==> src/rtl/cam_frame_ctrl.sv <==
// Frame sequencer: waits for sensor config, drops settling frames, then gates capture_en on vsync boundaries and checks per-frame line/byte counts.
// Outputs are registered and change one pclk after the vsync/href edge is seen; there is no backpressure.
module cam_frame_ctrl #(
   parameter int SKIP_FRAMES = 2,
   parameter int EXP_LINES   = 480,
   parameter int EXP_BYTES   = 1280
) (
   input  logic        pclk,
   input  logic        reset,
   input  logic        config_done,
   input  logic        vsync,
   input  logic        href,
   input  logic        start,
   input  logic        stop,
   input  logic        continuous,
   output logic        capture_en,
   output logic        busy,
   output logic        frame_start,
   output logic        frame_done,
   output logic        frame_err,
   output logic [15:0] frame_count,
   output logic [2:0]  state_dbg
);

   typedef enum logic [2:0] {
      WAIT_CFG = 3'd0,
      SKIP     = 3'd1,
      IDLE     = 3'd2,
      ARM      = 3'd3,
      ACTIVE   = 3'd4
   } state_t;

   localparam int SKW = (SKIP_FRAMES > 1) ? $clog2(SKIP_FRAMES) : 1;
   localparam logic [SKW-1:0] SKIP_LAST = SKW'((SKIP_FRAMES > 0) ? SKIP_FRAMES - 1 : 0);
   localparam logic [9:0]  EXP_L = 10'(EXP_LINES);
   localparam logic [10:0] EXP_B = 11'(EXP_BYTES);

   state_t         state_q, state_d;
   logic           vsync_q, href_q;
   logic [SKW-1:0] skip_cnt_q, skip_cnt_d;
   logic           cont_q, cont_d;
   logic [9:0]     line_cnt_q, line_cnt_d;
   logic [10:0]    byte_cnt_q, byte_cnt_d;
   logic           err_acc_q, err_acc_d;
   logic           stop_pend_q, stop_pend_d;
   logic           frame_err_q, frame_err_d;
   logic [15:0]    frame_cnt_q, frame_cnt_d;
   logic           capture_en_q, busy_q, frame_start_q, frame_done_q;
   logic           start_d, done_d;

   logic vs_rise, vs_fall, hr_fall;
   assign vs_rise = vsync & ~vsync_q;
   assign vs_fall = ~vsync & vsync_q;
   assign hr_fall = ~href & href_q;

   always_comb begin
      state_d     = state_q;
      skip_cnt_d  = skip_cnt_q;
      cont_d      = cont_q;
      line_cnt_d  = line_cnt_q;
      byte_cnt_d  = byte_cnt_q;
      err_acc_d   = err_acc_q;
      stop_pend_d = stop_pend_q;
      frame_err_d = frame_err_q;
      frame_cnt_d = frame_cnt_q;
      start_d     = 1'b0;
      done_d      = 1'b0;
      // Losing config aborts from any state, without completing the frame.
      if (!config_done) begin
         state_d = WAIT_CFG;
      end else begin
         case (state_q)
            WAIT_CFG: begin
               skip_cnt_d = '0;
               state_d    = (SKIP_FRAMES == 0) ? IDLE : SKIP;
            end
            SKIP: begin
               if (vs_rise) begin
                  if (skip_cnt_q == SKIP_LAST) state_d = IDLE;
                  else skip_cnt_d = skip_cnt_q + 1'b1;
               end
            end
            IDLE: begin
               if (start && !stop) begin
                  cont_d  = continuous;
                  state_d = ARM;
               end
            end
            ARM: begin
               if (stop) begin
                  state_d = IDLE;
               end else if (vs_fall) begin
                  state_d     = ACTIVE;
                  start_d     = 1'b1;
                  line_cnt_d  = '0;
                  byte_cnt_d  = '0;
                  err_acc_d   = 1'b0;
                  stop_pend_d = 1'b0;
               end
            end
            ACTIVE: begin
               if (stop) stop_pend_d = 1'b1;
               if (href && byte_cnt_q != 11'h7FF) byte_cnt_d = byte_cnt_q + 11'd1;
               if (hr_fall) begin
                  if (line_cnt_q != 10'h3FF) line_cnt_d = line_cnt_q + 10'd1;
                  if (byte_cnt_q != EXP_B) err_acc_d = 1'b1;
                  byte_cnt_d = '0;
               end
               if (vs_rise) begin
                  done_d      = 1'b1;
                  frame_err_d = err_acc_d || (line_cnt_q != EXP_L) || href;
                  frame_cnt_d = frame_cnt_q + 16'd1;
                  state_d     = (cont_q && !stop_pend_q && !stop) ? ARM : IDLE;
               end
            end
            default: state_d = WAIT_CFG;
         endcase
      end
   end

   always_ff @(posedge pclk or negedge reset) begin
      if (!reset) begin
         state_q       <= WAIT_CFG;
         vsync_q       <= 1'b0;
         href_q        <= 1'b0;
         skip_cnt_q    <= '0;
         cont_q        <= 1'b0;
         line_cnt_q    <= '0;
         byte_cnt_q    <= '0;
         err_acc_q     <= 1'b0;
         stop_pend_q   <= 1'b0;
         frame_err_q   <= 1'b0;
         frame_cnt_q   <= '0;
         capture_en_q  <= 1'b0;
         busy_q        <= 1'b0;
         frame_start_q <= 1'b0;
         frame_done_q  <= 1'b0;
      end else begin
         state_q       <= state_d;
         vsync_q       <= vsync;
         href_q        <= href;
         skip_cnt_q    <= skip_cnt_d;
         cont_q        <= cont_d;
         line_cnt_q    <= line_cnt_d;
         byte_cnt_q    <= byte_cnt_d;
         err_acc_q     <= err_acc_d;
         stop_pend_q   <= stop_pend_d;
         frame_err_q   <= frame_err_d;
         frame_cnt_q   <= frame_cnt_d;
         capture_en_q  <= (state_d == ACTIVE);
         busy_q        <= (state_d == ARM) || (state_d == ACTIVE);
         frame_start_q <= start_d;
         frame_done_q  <= done_d;
      end
   end

   assign capture_en  = capture_en_q;
   assign busy        = busy_q;
   assign frame_start = frame_start_q;
   assign frame_done  = frame_done_q;
   assign frame_err   = frame_err_q;
   assign frame_count = frame_cnt_q;
   assign state_dbg   = state_q;

endmodule

==> config.mk <==
export PLATFORM = ihp-sg13g2
export DESIGN_NAME = cam_frame_ctrl
export DESIGN_NICKNAME = d
export VERILOG_FILES = /design/src/rtl/cam_frame_ctrl.sv
export SDC_FILE = /design/constraint.sdc
export NUM_CORES = 1
export LEC_CHECK = 0
export ABC_AREA = 1
export BUFFER_PORTS_ARGS = -buffer_cell sg13g2_buf_2
export CAP_MARGIN = 0
export CORE_MARGIN = 25
export CORE_UTILIZATION = 45
export DETAILED_ROUTE_END_ITERATION = 10
export PLACE_DENSITY = 0.78
export SKIP_CTS_REPAIR_TIMING = 1
export SYNTH_ARGS = -nofsm -noshare
export SYNTH_HDL_FRONTEND = slang
export SYNTH_SLANG_ARGS = --single-unit
==> constraint.sdc <==
create_clock -name pclk -period 1.9 [get_ports pclk]
set_clock_uncertainty 0.1 [all_clocks]
set_input_delay 0.285 -clock pclk [delete_from_list [all_inputs] [get_ports pclk]]
set_output_delay 0.285 -clock pclk [all_outputs]
set_load 0.02 [all_outputs]
==> Yosys cells after proc, flatten, opt, wreduce, memory -nomap -nowiden <==
Cells that the tools add are included.
{ "op_classes": {"addsub": 4, "eq_ne": 17, "n_mux": 38, "bitwise": 6, "reduce_logical": 19} }
{ "ops": {"columns": ["op", "n"], "rows": [
  ["11-bit two-way mux", 4],
  ["10-bit two-way mux", 4],
  ["11-bit != test, second input constant", 2],
  ["11-bit one-hot mux with 2 select lines", 1],
  ["3-bit two-way mux", 7],
  ["10-bit one-hot mux with 2 select lines", 1],
  ["1-bit two-way mux", 17],
  ["16-bit by 1-bit adder with 16-bit output, second input constant", 1],
  ["3-bit one-hot mux with 5 select lines", 1],
  ["2-bit != test, second input constant", 6],
  ["11-bit by 1-bit adder with 11-bit output, second input constant", 1],
  ["10-bit by 1-bit adder with 10-bit output, second input constant", 1],
  ["10-bit != test, second input constant", 1],
  ["10-bit by 9-bit != test with 1-bit output, second input constant", 1],
  ["5-bit AND reduction", 2],
  ["3-bit by 2-bit == test with 1-bit output, second input constant", 3],
  ["3-bit AND reduction", 3],
  ["3-bit == test, second input constant", 2],
  ["1-bit one-hot mux with 2 select lines", 3],
  ["6-bit AND reduction", 1],
  ["1-bit logical AND", 4],
  ["4-bit AND reduction", 1],
  ["2-bit nonzero test", 2],
  ["1-bit bitwise AND", 3],
  ["7 further kinds", 12]
]} }
{ "totals": {"reg_bits": 51, "input_bits": 8, "out_inout_bits": 24, "wordCells": 99} }

==> Longest topological paths before layout <==
Gate-level depths: netlist (run 1).
{ "depth": {"ltp_word": 9, "mapped_depth": 13, "mapped_depth_nobuf": 13} }

==> Least setup slack after synthesis (run 1) <==
OpenSTA, ideal clock, no wires.
{ "synth_timing": {"path_type": "flip-flop to flip-flop", "start": "reg, netlist name capture_en", "end": "reg frame_cnt_q[8], in the netlist frame_count[8]", "setup_ps": 126, "t_arrival_ps": 1167, "t_required_ps": 1674, "path_slack_ps": 507, "stages_incl_launch_ff": 10, "path_buffers": 0, "synth_period_minus_slack_ps": 1393, "cell_sequence": "dfrbpq_1 > inv_1 > nor3_2 > nand2_1 > nor2_1 > nand3_1 > nor2b_1 > nand2_1 > nor2_1 > xnor2_1"} }
{ "synth_rtl": {"columns": ["item", "line_no", "rtl"], "rows": [
  ["to (signal assigned)", "149", "frame_cnt_q <= frame_cnt_d;"],
  ["to (decl)", "47", "logic [15:0] frame_cnt_q, frame_cnt_d;"]
]} }

==> Worst setup path in the final report (run 1) <==
{ "layout_timing": {"start": "reg state_q[1], in the netlist state_dbg[1]", "end": "reg line_cnt_q[8]"} }
{ "layout_via": {"elab_chain_cells": 3, "word_cells_on_any_way": 9, "cone_classes": "eq/ne (6); mux (1); reduce/logical (2)"} }
{ "layout_rtl": {"columns": ["item", "line_no", "rtl"], "rows": [
  ["from (decl)", "38", "state_t state_q, state_d;"],
  ["from (signal assigned)", "139", "state_q <= state_d;"],
  ["3-bit == test / 3-bit by 2-bit == test with 1-bit output (equally long branches)", "72", "case (state_q)"],
  ["2-bit != test (no line) / 2-bit nonzero test (equally long branches)", null, null],
  ["6-bit AND reduction (no line)", null, null],
  ["to (signal assigned)", "144", "line_cnt_q <= line_cnt_d;"],
  ["to (decl)", "42", "logic [9:0] line_cnt_q, line_cnt_d;"]
]} }
Parallel ways exist; a longest one is shown, timed or not.
A chain may end at the register's enable or synchronous reset.

==> reports/results.txt, run 1 <==
Metal4 wire len -> 186 microns
Post-synthesis cell count -> 282
GR Layer Usage Metal2 -> 12.92%
Cell types occupying the most area after synthesis -> sg13g2_dfrbpq_1, sg13g2_nand2_1, sg13g2_nand3_1
Max capacitance violation total -> 0
Clock slew seen by the registers of the worst setup and hold paths -> 0.05 ns
Fin Hold WS -> 0.04491 ns
Overall power -> 1918 uW
Net count reported at finish -> 344
Slowest stage cell on the critical path -> sg13g2_dfrbpq_1
Number of antenna violations at the first check in global routing -> 0
CP max stage delay -> 0.25 ns
Fin. Hold Viols -> 0
Sinks on the clock net -> 50
Run status -> complete, no violations
Via count -> 1963
IR Drop Worst-Case VDD -> 2375 uV
Number of synthesized register bits -> 50
Count of H-tree levels built during CTS -> 3
Initial Utilization -> 46.10%
Routability cong. -> 0.4825
Antenna cells -> 0
Cell area after synthesis -> 4502 sq um
Switching part of the total -> 14.78%
Die area -> 22500 sq um
Number of iterations in the first detailed-routing pass -> 4
Max-fanout violation count -> 0
Die Y-Extent -> 150.0 microns
Metal3 global-route usage -> 6.810%
Port Buf Inserts -> 31
Drt via density -> 5.774
Minimum clock period after layout -> 1.613 ns
# rows -> 26
Remaining antenna violation count -> 0
Worst Path Class, Setup -> register to register
DRC violations left -> 0
Crit path cell chain -> inv_1 > nor3_2 > inv_1 > nor3_2 > a21oi_1 > nor2_2 > nand2_2 > nor2_2 > nand3b_1 > o21ai_1
Post-Syn Nets -> 290
Count of inserted tapcells -> 0
Die Width -> 150.0 microns
Final Max Slew Viols -> 0
Metal3 WL -> 2963 microns
TritonCTS clock tree -> built
Actual transition at the worst max-transition pin -> 0.2407 ns
Worst Setup Start Kind -> register
Total placed instance area -> 4870 sq um
Critical path arrival -> 1.62 ns
Nature of the critical path endpoint -> register
Number of global-route vias before repair -> 1942
Combinational power share -> 3.9%
Metal4 GRT Util -> 0.1459%
Relative contribution of the clock network to total power -> 21.5%
P_leak -> 0.3139 uW
Syn-to-layout area delta -> 11.81%
Routed WL -> 7337 microns
Number of DRC markers after the initial detailed-route iteration -> 124
Internal reg-to-reg setup slack -> 0.29 ns
Setup repair after global routing missed its margin -> false
Sequential-to-total area share from yosys stat -> 54.41%
Cell family contributing the most delay on the critical path -> simple AND/OR/NAND/NOR gates
Post-DP HPWL -> 5735 microns
Cell accounting for the most synthesized area -> sg13g2_dfrbpq_1
Cell variety after synth -> 27
Maximum fanout along the worst path -> 6
Metal2 Routed Length -> 4186 microns
Overall track demand over capacity in global routing -> 4.787%
CTS buffer count -> 9
Total of warnings raised by yosys -> 1
Finish-stage setup viols -> 0
Total grt overflow -> 0
Total core area -> 9765 sq um
Post-route design area -> 5033 sq um
Wirelength per Cell -> 21.58 microns
Clock latency of the later-clocked register in the worst-skew pair -> 0.24 ns
Fmax -> 620.1 MHz
Internal power contribution -> 1634 uW
Remaining max-slew budget at the tightest pin -> 90.40%
Req. time, crit path -> 1.91 ns
Longest Clk Path Bufs -> 2
Reg power frac -> 74.6%
Share of the cycle needed by the critical path after routing -> 84.88%
Layer carrying the most global-route usage -> Metal2
Setup Total Neg Slack -> 0 ns
Share of post-route cells with drive strength above 1 -> 17.94%
CTS Root Buffer Type -> sg13g2_buf_4
Total power density per cell area -> 381.0 nW/um^2
Largest net degree at the start of global routing -> 9
Kind of path behind the tightest hold check -> input pin to register
Number of buffers and inverters on the critical path -> 2
Mean cell area of the mapped netlist -> 15.96 sq um
Sw power -> 283.5 uW
Wire length of the first global-routing pass -> 11890 microns
Top Ports -> 32
Top-area cell type share of the netlist area -> 54.41%
through the flow:
stage	setup WS, ns	utilization (%)	instances
after global routing	0.09897	51.54	340
after floorplan	0.5073	-	282
after detailed placement	0.2430	49.87	325
final	0.2872	51.54	340
after CTS	0.2769	51.54	340
after global placement	0.3164	49.87	325
synthesized netlist by cell type (all sizes together):
| cell type | number |
|---|---|
| nor2 | 27 |
| a22oi | 3 |
| a21oi | 14 |
| nor4 | 5 |
| nand3 | 22 |
| nand2 | 50 |
| nand2b | 3 |
| mux2 | 2 |
| inv | 39 |
| nor3 | 19 |
| and2 | 1 |
| nor2b | 12 |
| nand3b | 4 |
| a21o | 1 |
| dfrbpq | 50 |
| nand4 | 5 |
| buf | 2 |
| o21ai | 8 |
| xnor2 | 12 |
| xor2 | 3 |
power groups by stage:
stage / Combinational (uW) / Clock, uW / Sequential [uW]
global route: 84.6 / 482 / 1430
detailed placement: 76.0 / 0 / 1450
finish: 75.1 / 413 / 1430
floorplan: 40.1 / 0 / 1450
global placement: 74.7 / 0 / 1450
CTS: 76.2 / 434 / 1430
flip-flops by register name (all words and copies together) (netlist names), 2 cells and up:
name         flops
byte_cnt_q      11
frame_count     16
line_cnt_q      10
state_dbg        2
layer usage:
layer   vias up  share of wire [%]
Metal1     1081                  -
Metal2      841                 57
Metal3       41                 40
Metal4        0                2.5
Metal5        -                  0
cell type report:
| type | count | area [sq um] |
|---|---|---|
| Fill cell | 574 | 4732 |
| Sequential cell | 50 | 2449 |
| Multi-Input combinational cell | 191 | 1816 |
| Timing Repair Buffer | 45 | 382.8 |
| Inverter | 39 | 221.4 |
| Clock buffer | 9 | 130.6 |
| Clock inverter | 6 | 32.66 |
cells in the final DEF, fill, tap and decap left out, types with 5 or more instances in the layout:
master / synthesis / layout
sg13g2_nor2_1: 23 / 23
sg13g2_buf_2: 0 / 31
sg13g2_inv_1: 36 / 42
sg13g2_xnor2_1: 12 / 12
sg13g2_nand3_1: 22 / 22
sg13g2_dfrbpq_1: 50 / 50
sg13g2_nor4_1: 5 / 5
sg13g2_buf_1: 2 / 14
sg13g2_buf_4: 0 / 9
sg13g2_o21ai_1: 8 / 8
sg13g2_nand2_2: 7 / 7
sg13g2_nand4_1: 5 / 5
sg13g2_nand2_1: 43 / 43
sg13g2_nor3_1: 15 / 15
sg13g2_nor2b_1: 10 / 10
sg13g2_a21oi_1: 14 / 14
cell families (layout without fill, tap and decap cells):
kind of cell | after synthesis | after routing | synth area share (%)
AND/OR/NAND/NOR | 148 | 148 | 29.26
multiplexers | 2 | 2 | 0.8061
flip-flops | 50 | 50 | 54.41
AO/OA/AOI/OAI | 26 | 26 | 5.439
XOR/XNOR | 15 | 15 | 4.837
buffers and inverters | 41 | 99 | 5.240
worst register-to-register path, stage by stage (launching register included):
cell and delay, ns:
sg13g2_dfrbpq_1 0.25, sg13g2_inv_1 0.10, sg13g2_nor3_2 0.12, sg13g2_inv_1 0.06
sg13g2_nor3_2 0.12, sg13g2_a21oi_1 0.14, sg13g2_nor2_2 0.16, sg13g2_nand2_2 0.12
sg13g2_nor2_2 0.15, sg13g2_nand3b_1 0.12, sg13g2_o21ai_1 0.05
final timing paths:
kind / startpoint / to / depth (start not counted)
worst max-delay path: state_dbg[1]$_DFF_PN0_ / line_cnt_q[8]$_DFFE_PN0P_ / 10
worst min register to register: frame_count[15]$_DFFE_PN0P_ / frame_count[15]$_DFFE_PN0P_ / 1
max in group asynchronous: reset / frame_count[1]$_DFFE_PN0P_ / 3
min in group asynchronous: reset / frame_count[15]$_DFFE_PN0P_ / 1
worst max register to register: state_dbg[1]$_DFF_PN0_ / line_cnt_q[8]$_DFFE_PN0P_ / 10
worst min-delay path: vsync / vsync_q$_DFF_PN0_ / 1
(Power assumes the default switching activity.)
==> run 2, diff against run 1 <==
ABC_AREA = 0   (was 1)
PLACE_DENSITY = 0.8   (was 0.78)
clock period = 1.4 ns   (was 1.9 ns; I/O delays follow)
==> run 2 against run 1 <==
Compared with the run above:
- synthesized area increased by 1.6%
- combinational power rose by 120%
- setup slack got worse by 0.23 ns
- clock power rose by 38%
- via count grew 16%
- largest cell class unchanged
- flip-flop and latch count unchanged
- clock-buffer cell count did not move
- critical endpoint is now frame_count[14]$_DFFE_PN0P_
==> reports/results.txt, run 2 <==
Run status -> complete, no violations
Total power density per cell area -> 511.3 nW/um^2 (+34%)
Metal2 Routed Length -> 4210 microns (+0.57%)
Number of flip-flops under the largest register name -> 16 (unchanged)
Worst Setup Start Kind -> register
Max capacitance violation total -> 0 (unchanged)
Max-fanout violation count -> 0 (unchanged)
Wire length of the first global-routing pass -> 13160 microns (+11%)
Antenna cells -> 0 (unchanged)
Count of inserted tapcells -> 0 (unchanged)
Worst Path Class, Setup -> register to register
Top-area cell type share of the netlist area -> 53.55% (-0.86 points)
Number of buffers and inverters on the critical path -> 0 (-2)
Most frequent standard cell in the layout excluding fill and tap cells -> sg13g2_dfrbpq_1
IR Drop Worst-Case VDD -> 4229 uV (+78%)
Wirelength per Cell -> 23.79 microns (+10%)
Total placed cells including tap cells -> 323 (-0.62%)
Cell variety after synth -> 30 (+11%)
Req. time, crit path -> 1.42 ns (-0.49 ns)
CTS Root Buffer Type -> sg13g2_buf_4
Maximum fanout along the worst path -> 6 (unchanged)
CTS buffer count -> 9 (unchanged)
CP max stage delay -> 0.27 ns (+0.02 ns)
Remaining max-slew budget at the tightest pin -> 87.62% (-2.8 points)
Share of the cycle needed by the critical path after routing -> 96.04% (+11 points)
Count of H-tree levels built during CTS -> 3 (unchanged)
Longest Clk Path Bufs -> 2 (unchanged)
Die Y-Extent -> 150.8 microns (+0.54%)
Remaining antenna violation count -> 0 (unchanged)
Nature of the critical path endpoint -> register
Die area -> 22750 sq um (+1.1%)
Slowest stage cell on the critical path -> sg13g2_and4_2
TritonCTS clock tree -> built
Sinks on the clock net -> 50 (unchanged)
Via count -> 2277 (+16%)
Overall power -> 2754 uW (+44%)
Leading cell types in the layout, fill and taps excluded -> sg13g2_dfrbpq_1, sg13g2_buf_1, sg13g2_buf_2, sg13g2_inv_1, sg13g2_a21oi_1
Number of iterations in the first detailed-routing pass -> 4 (unchanged)
Finish-stage setup viols -> 0 (unchanged)
Final Max Slew Viols -> 0 (unchanged)
Routed WL -> 8422 microns (+15%)
Overall track demand over capacity in global routing -> 5.153% (+0.37 points)
Post-Syn Nets -> 271 (-6.6%)
Syn-to-layout area delta -> 17.77%
Cell types occupying the most area after synthesis -> sg13g2_dfrbpq_1, sg13g2_xnor2_1, sg13g2_a21oi_1
Minimum clock period after layout -> 1.345 ns (-0.2682 ns)
Port Buf Inserts -> 31 (unchanged)
Total grt overflow -> 0 (unchanged)
Fin. Hold Viols -> 0 (unchanged)
Total core area -> 9859 sq um (+0.97%)
Non-filler cells, final -> 354 (+4.1%)
Top Ports -> 32 (unchanged)
Initial Utilization -> 46.39% (+0.29 points)
Die Width -> 150.8 microns (+0.54%)
Commonest register cell after synthesis -> sg13g2_dfrbpq_1
Cell area after synthesis -> 4574 sq um (+1.6%)
Mean cell area of the mapped netlist -> 17.39 sq um (+9.0%)
Crit path cell chain -> nand4_1 > nor4_2 > and4_2 > nand4_1 > xnor2_1
Kind of path behind the tightest hold check -> input pin to register
Synth cell count leaders -> sg13g2_dfrbpq_1, sg13g2_a21oi_1, sg13g2_nor2_1, sg13g2_o21ai_1, sg13g2_nand2_1
Number of DRC markers after the initial detailed-route iteration -> 122 (-1.6%)
Routability cong. -> 0.4953 (+2.7%)
Cell accounting for the most synthesized area -> sg13g2_dfrbpq_1
Post-DP HPWL -> 6317 microns (+10%)
Most numerous cell on the critical path -> sg13g2_nand4_1
Net count reported at finish -> 358 (+4.1%)
Sequential-to-total area share from yosys stat -> 53.55% (-0.86 points)
Drt via density -> 6.432 (+11%)
Cell family contributing the most delay on the critical path -> simple AND/OR/NAND/NOR gates
DRC violations left -> 0 (unchanged)
Number of global-route vias before repair -> 2103 (+8.3%)
Clock latency of the later-clocked register in the worst-skew pair -> 0.24 ns (about the same)
Largest net degree at the start of global routing -> 9 (unchanged)
Metal3 WL -> 3822 microns (+29%)
Top-count cell post-synth -> sg13g2_dfrbpq_1
# rows -> 26 (unchanged)
Post-synthesis cell count -> 263 (-6.7%)
Number of synthesized register bits -> 50 (unchanged)
Metal4 wire len -> 384 microns (+110%)
Number of antenna violations at the first check in global routing -> 0 (unchanged)
Actual transition at the worst max-transition pin -> 0.3105 ns (+0.06976 ns)
P_leak -> 0.3073 uW (-2.1%)
Clock slew seen by the registers of the worst setup and hold paths -> 0.05 ns (about the same)
Critical path arrival -> 1.36 ns (-0.26 ns)
Fmax -> 743.8 MHz (+20%)
Share of post-route cells with drive strength above 1 -> 16.38% (-1.6 points)
Total of warnings raised by yosys -> 1 (unchanged)
[run 2: final cells by class]
class / count / area, sq um
fillers: 540 / 4473
flip-flops and latches: 50 / 2455
multi-input cells: 192 / 2003
repair buffers: 82 / 684.0
clock buffers: 9 / 130.6
inverters: 15 / 81.65
clock inverters: 6 / 32.66
[run 2: logic make-up (layout without fill, tap and decap cells)]
group | after synthesis | in the layout | share of synthesized area, %
AO/OA/AOI/OAI | 50 | 50 | 11.34
XOR/XNOR | 17 | 17 | 5.395
buffers and inverters | 21 | 112 | 2.935
flip-flops | 50 | 50 | 53.55
multiplexers | 3 | 3 | 1.190
AND/OR/NAND/NOR | 122 | 122 | 25.59
[run 2: where the power goes]
part	internal, uW	total (uW)	switching [uW]
combinational	71.8	164	92.4
clock	250	569	319
sequential	1990	2020	33.9
[run 2: final timing paths]
kind | start | to | slack, ns | cells after the start
setup / recovery | frame_count[3]$_DFFE_PN0P_ | frame_count[14]$_DFFE_PN0P_ | 0.06 | 5
max in group asynchronous | reset | frame_count[3]$_DFFE_PN0P_ | 0.73 | 3
hold / removal | continuous | cont_q$_DFFE_PN0P_ | 0.06 | 2
setup reg to reg | frame_count[3]$_DFFE_PN0P_ | frame_count[14]$_DFFE_PN0P_ | 0.06 | 5
min in group asynchronous | reset | line_cnt_q[3]$_DFFE_PN0P_ | 0.07 | 1
hold reg to reg | line_cnt_q[8]$_DFFE_PN0P_ | line_cnt_q[8]$_DFFE_PN0P_ | 0.19 | 2
[run 2: stage by stage]
| step | TNS, ns | area [sq um] | worst slack [ns] | hold WS, ns | util (%) |
|---|---|---|---|---|---|
| after floorplan | 0 | 4578 | 0.02761 | 0.1422 | - |
| after global placement | 0 | 5066 | 0.02627 | 0.1683 | 51.38 |
| after detailed placement | -0.02627 | 5066 | -0.02366 | 0.1812 | 51.38 |
| after CTS | -0.005435 | 5229 | -0.005435 | -0.02181 | 53.04 |
| after global routing | -0.1134 | 5387 | -0.02859 | 0.04271 | 54.64 |
| final | 0 | 5387 | 0.05546 | 0.06249 | 54.64 |
[run 2: per-layer routing]
metal | track usage [%] | vias to the layer above | part of all wire, %
Metal1 | - | 1154 | -
Metal2 | 12.96 | 1041 | 50
Metal3 | 8.116 | 80 | 45
Metal4 | 0.1028 | 2 | 4.6
Metal5 | 0 | - | 0.059
==> run 3, diff against run 2 <==
CELL_PAD_IN_SITES_DETAIL_PLACEMENT = 1   (was default)
CELL_PAD_IN_SITES_GLOBAL_PLACEMENT = 2   (was default)
CORE_UTILIZATION = 35   (was 45)
PLACE_DENSITY = 0.88   (was 0.8)
==> run 3 against run 2 <==
Compared with the run above:
- register-to-register slack about the same
- clock-buffer cell count unchanged
- largest cell class unchanged
- critical path type unchanged
- critical endpoint is now frame_count[12]$_DFFE_PN0P_
- flip-flop and latch count unchanged
- critical path depth increased by 2
==> reports/results.txt, run 3 (synthesized netlist as in run 2, its figures left out) <==
Max-fanout violation count -> 0 (unchanged)
Die Y-Extent -> 164.3 microns (+9.0%)
Total placed instance area -> 5147 sq um (+1.6%)
Finish-stage setup viols -> 0 (unchanged)
Worst r2r path cells -> 7 (+2)
TritonCTS clock tree -> built
DRC violations left -> 0 (unchanged)
Initial Utilization -> 36.68% (-9.7 points)
Worst reg2reg endpoint -> frame_count[12]$_DFFE_PN0P_
Overall track demand over capacity in global routing -> 5.145% (-0.0072 points)
Worst Setup Start Kind -> register
Port Buf Inserts -> 31 (unchanged)
# rows -> 29 (+12%)
Sinks on the clock net -> 50 (unchanged)
Fin. Hold Viols -> 0 (unchanged)
Kind of path behind the tightest hold check -> input pin to register
Count of inserted tapcells -> 0 (unchanged)
Wirelength per Cell -> 27.89 microns (+17%)
Via count -> 2214 (-2.8%)
Die area -> 27000 sq um (+19%)
Syn-to-layout area delta -> 19.71%
CTS buffer count -> 9 (unchanged)
Actual transition at the worst max-transition pin -> 0.2332 ns (-0.07733 ns)
Launching element of the worst setup path -> frame_count[3]$_DFFE_PN0P_
Internal reg-to-reg setup slack -> 0.06 ns (about the same)
Post-DP HPWL -> 7812 microns (+24%)
Metal2 Routed Length -> 5630 microns (+34%)
Max capacitance violation total -> 0 (unchanged)
Clock slew seen by the registers of the worst setup and hold paths -> 0.05 ns (about the same)
Largest net degree at the start of global routing -> 9 (unchanged)
Number of antenna violations at the first check in global routing -> 0 (unchanged)
Number of DRC markers after the initial detailed-route iteration -> 126 (+3.3%)
Minimum clock period after layout -> 1.344 ns (-0.0008124 ns)
Maximum fanout along the worst path -> 4 (-2)
Total core area -> 12470 sq um (+26%)
Number of iterations in the first detailed-routing pass -> 4 (unchanged)
Share of the cycle needed by the critical path after routing -> 95.98% (about the same)
Total placed cells including tap cells -> 332 (+2.8%)
Top Ports -> 32 (unchanged)
Net count reported at finish -> 364 (+1.7%)
Clock latency of the later-clocked register in the worst-skew pair -> 0.24 ns (about the same)
Fmax -> 744.2 MHz (about the same)
Count of H-tree levels built during CTS -> 3 (unchanged)
Req. time, crit path -> 1.42 ns (about the same)
Routed WL -> 10040 microns (+19%)
Cell depth of the worst hold path -> 2 (unchanged)
Nature of the critical path endpoint -> register
Post-route design area -> 5476 sq um (+1.7%)
Leading cell types in the layout, fill and taps excluded -> sg13g2_dfrbpq_1, sg13g2_buf_1, sg13g2_buf_2, sg13g2_inv_1, sg13g2_a21oi_1
IR Drop Worst-Case VDD -> 5359 uV (+27%)
Routability cong. -> 0.5442 (+9.9%)
Capturing element of the worst setup path -> frame_count[12]$_DFFE_PN0P_
Share of post-route cells with drive strength above 1 -> 18.61% (+2.2 points)
Worst Path Class, Setup -> register to register
Drt via density -> 6.150 (-4.4%)
Fin Hold WS -> 0.07160 ns (+0.009114 ns)
CTS Root Buffer Type -> sg13g2_buf_4
Remaining antenna violation count -> 0 (unchanged)
Total grt overflow -> 0 (unchanged)
Antenna cells -> 0 (unchanged)
P_leak -> 0.4304 uW (+40%)
Number of flip-flops under the largest register name -> 16 (unchanged)
Beginning of the worst register-to-register path -> frame_count[3]$_DFFE_PN0P_
Metal3 WL -> 4327 microns (+13%)
Critical path arrival -> 1.36 ns (about the same)
Die Width -> 164.3 microns (+9.0%)
Remaining max-slew budget at the tightest pin -> 90.70% (+3.1 points)
Longest Clk Path Bufs -> 2 (unchanged)
Run status -> complete, no violations
Final Max Slew Viols -> 0 (unchanged)
Wire length of the first global-routing pass -> 15550 microns (+18%)
Number of global-route vias before repair -> 2308 (+9.7%)
Non-filler cells, final -> 360 (+1.7%)
Metal4 wire len -> 72 microns (-81%)
Setup repair after global routing missed its margin -> true
Total power density per cell area -> 507.3 nW/um^2 (-0.78%)
## run 3: changes by cell type in the layout (fill, tap and decap cells not counted)
| cell | before | now |
|---|---|---|
| sg13g2_and2_2 | 0 | 1 |
| sg13g2_dfrbpq_2 | 3 | 4 |
| sg13g2_and2_1 | 12 | 11 |
| sg13g2_buf_8 | 0 | 1 |
| sg13g2_inv_1 | 21 | 20 |
| sg13g2_buf_2 | 35 | 36 |
| sg13g2_inv_2 | 0 | 1 |
| sg13g2_nand2_2 | 2 | 3 |
| sg13g2_nand2_1 | 16 | 15 |
| sg13g2_dfrbpq_1 | 47 | 46 |
| sg13g2_buf_1 | 44 | 46 |
| sg13g2_nor2_2 | 1 | 2 |
| sg13g2_nor2_1 | 17 | 16 |
| sg13g2_buf_4 | 10 | 12 |
## run 3: per-stage QoR
stage / power, uW / setup slack [ns] / utilization [%] / setup TNS (ns)
4_1_cts: 2781 / -0.03126 / 42.59 / -0.1285
3_3_place_gp: 2206 / 0.01105 / 41.28 / 0
6_report: 2778 / 0.05628 / 43.91 / 0
2_1_floorplan: 2124 / 0.02761 / - / 0
3_5_place_dp: 2214 / -0.07678 / 41.28 / -0.3328
5_1_grt: 2859 / -0.05449 / 43.91 / -0.1647
## run 3: how the worst min path moves through the flow
stage	start	endpoint
final	continuous	cont_q$_DFFE_PN0P_
after global routing	continuous	cont_q$_DFFE_PN0P_
after CTS	vsync	vsync_q$_DFF_PN0_
after detailed placement	frame_count[15]$_DFFE_PN0P_	frame_count[15]$_DFFE_PN0P_
after global placement	frame_count[15]$_DFFE_PN0P_	frame_count[15]$_DFFE_PN0P_
after floorplan	href	href_q$_DFF_PN0_
## run 3: layer usage
| layer | GRT usage, % | part of all wire, % | up-vias |
|---|---|---|---|
| Metal5 | 0 | 0.11 | - |
| Metal4 | 0 | 0.72 | 3 |
| Metal3 | 7.818 | 43 | 15 |
| Metal2 | 13.38 | 56 | 1033 |
| Metal1 | - | - | 1163 |
## run 3: worst max-delay path, cell delays in order (launching register included)
cell,delay (ns)
sg13g2_dfrbpq_2,0.19
sg13g2_nand4_1,0.12
sg13g2_buf_2,0.11
sg13g2_nor4_2,0.18
sg13g2_and4_2,0.26
sg13g2_buf_2,0.10
sg13g2_nand2_1,0.07
sg13g2_xnor2_1,0.09
## run 3: power by group
part / total, uW / switching, uW / internal, uW
clock network: 585 / 335 / 250
logic: 171 / 97.1 / 74.1
registers: 2020 / 34.5 / 1990
## run 3: final cells by class
class                      count  area, sq um
timing repair buffer          88        760.2
sequential                    50         2457
inverter                      15        83.46
multi-input combinational    192         2012
fill                         868         6995
clock buffer                   9        130.6
clock inverter                 6        32.66
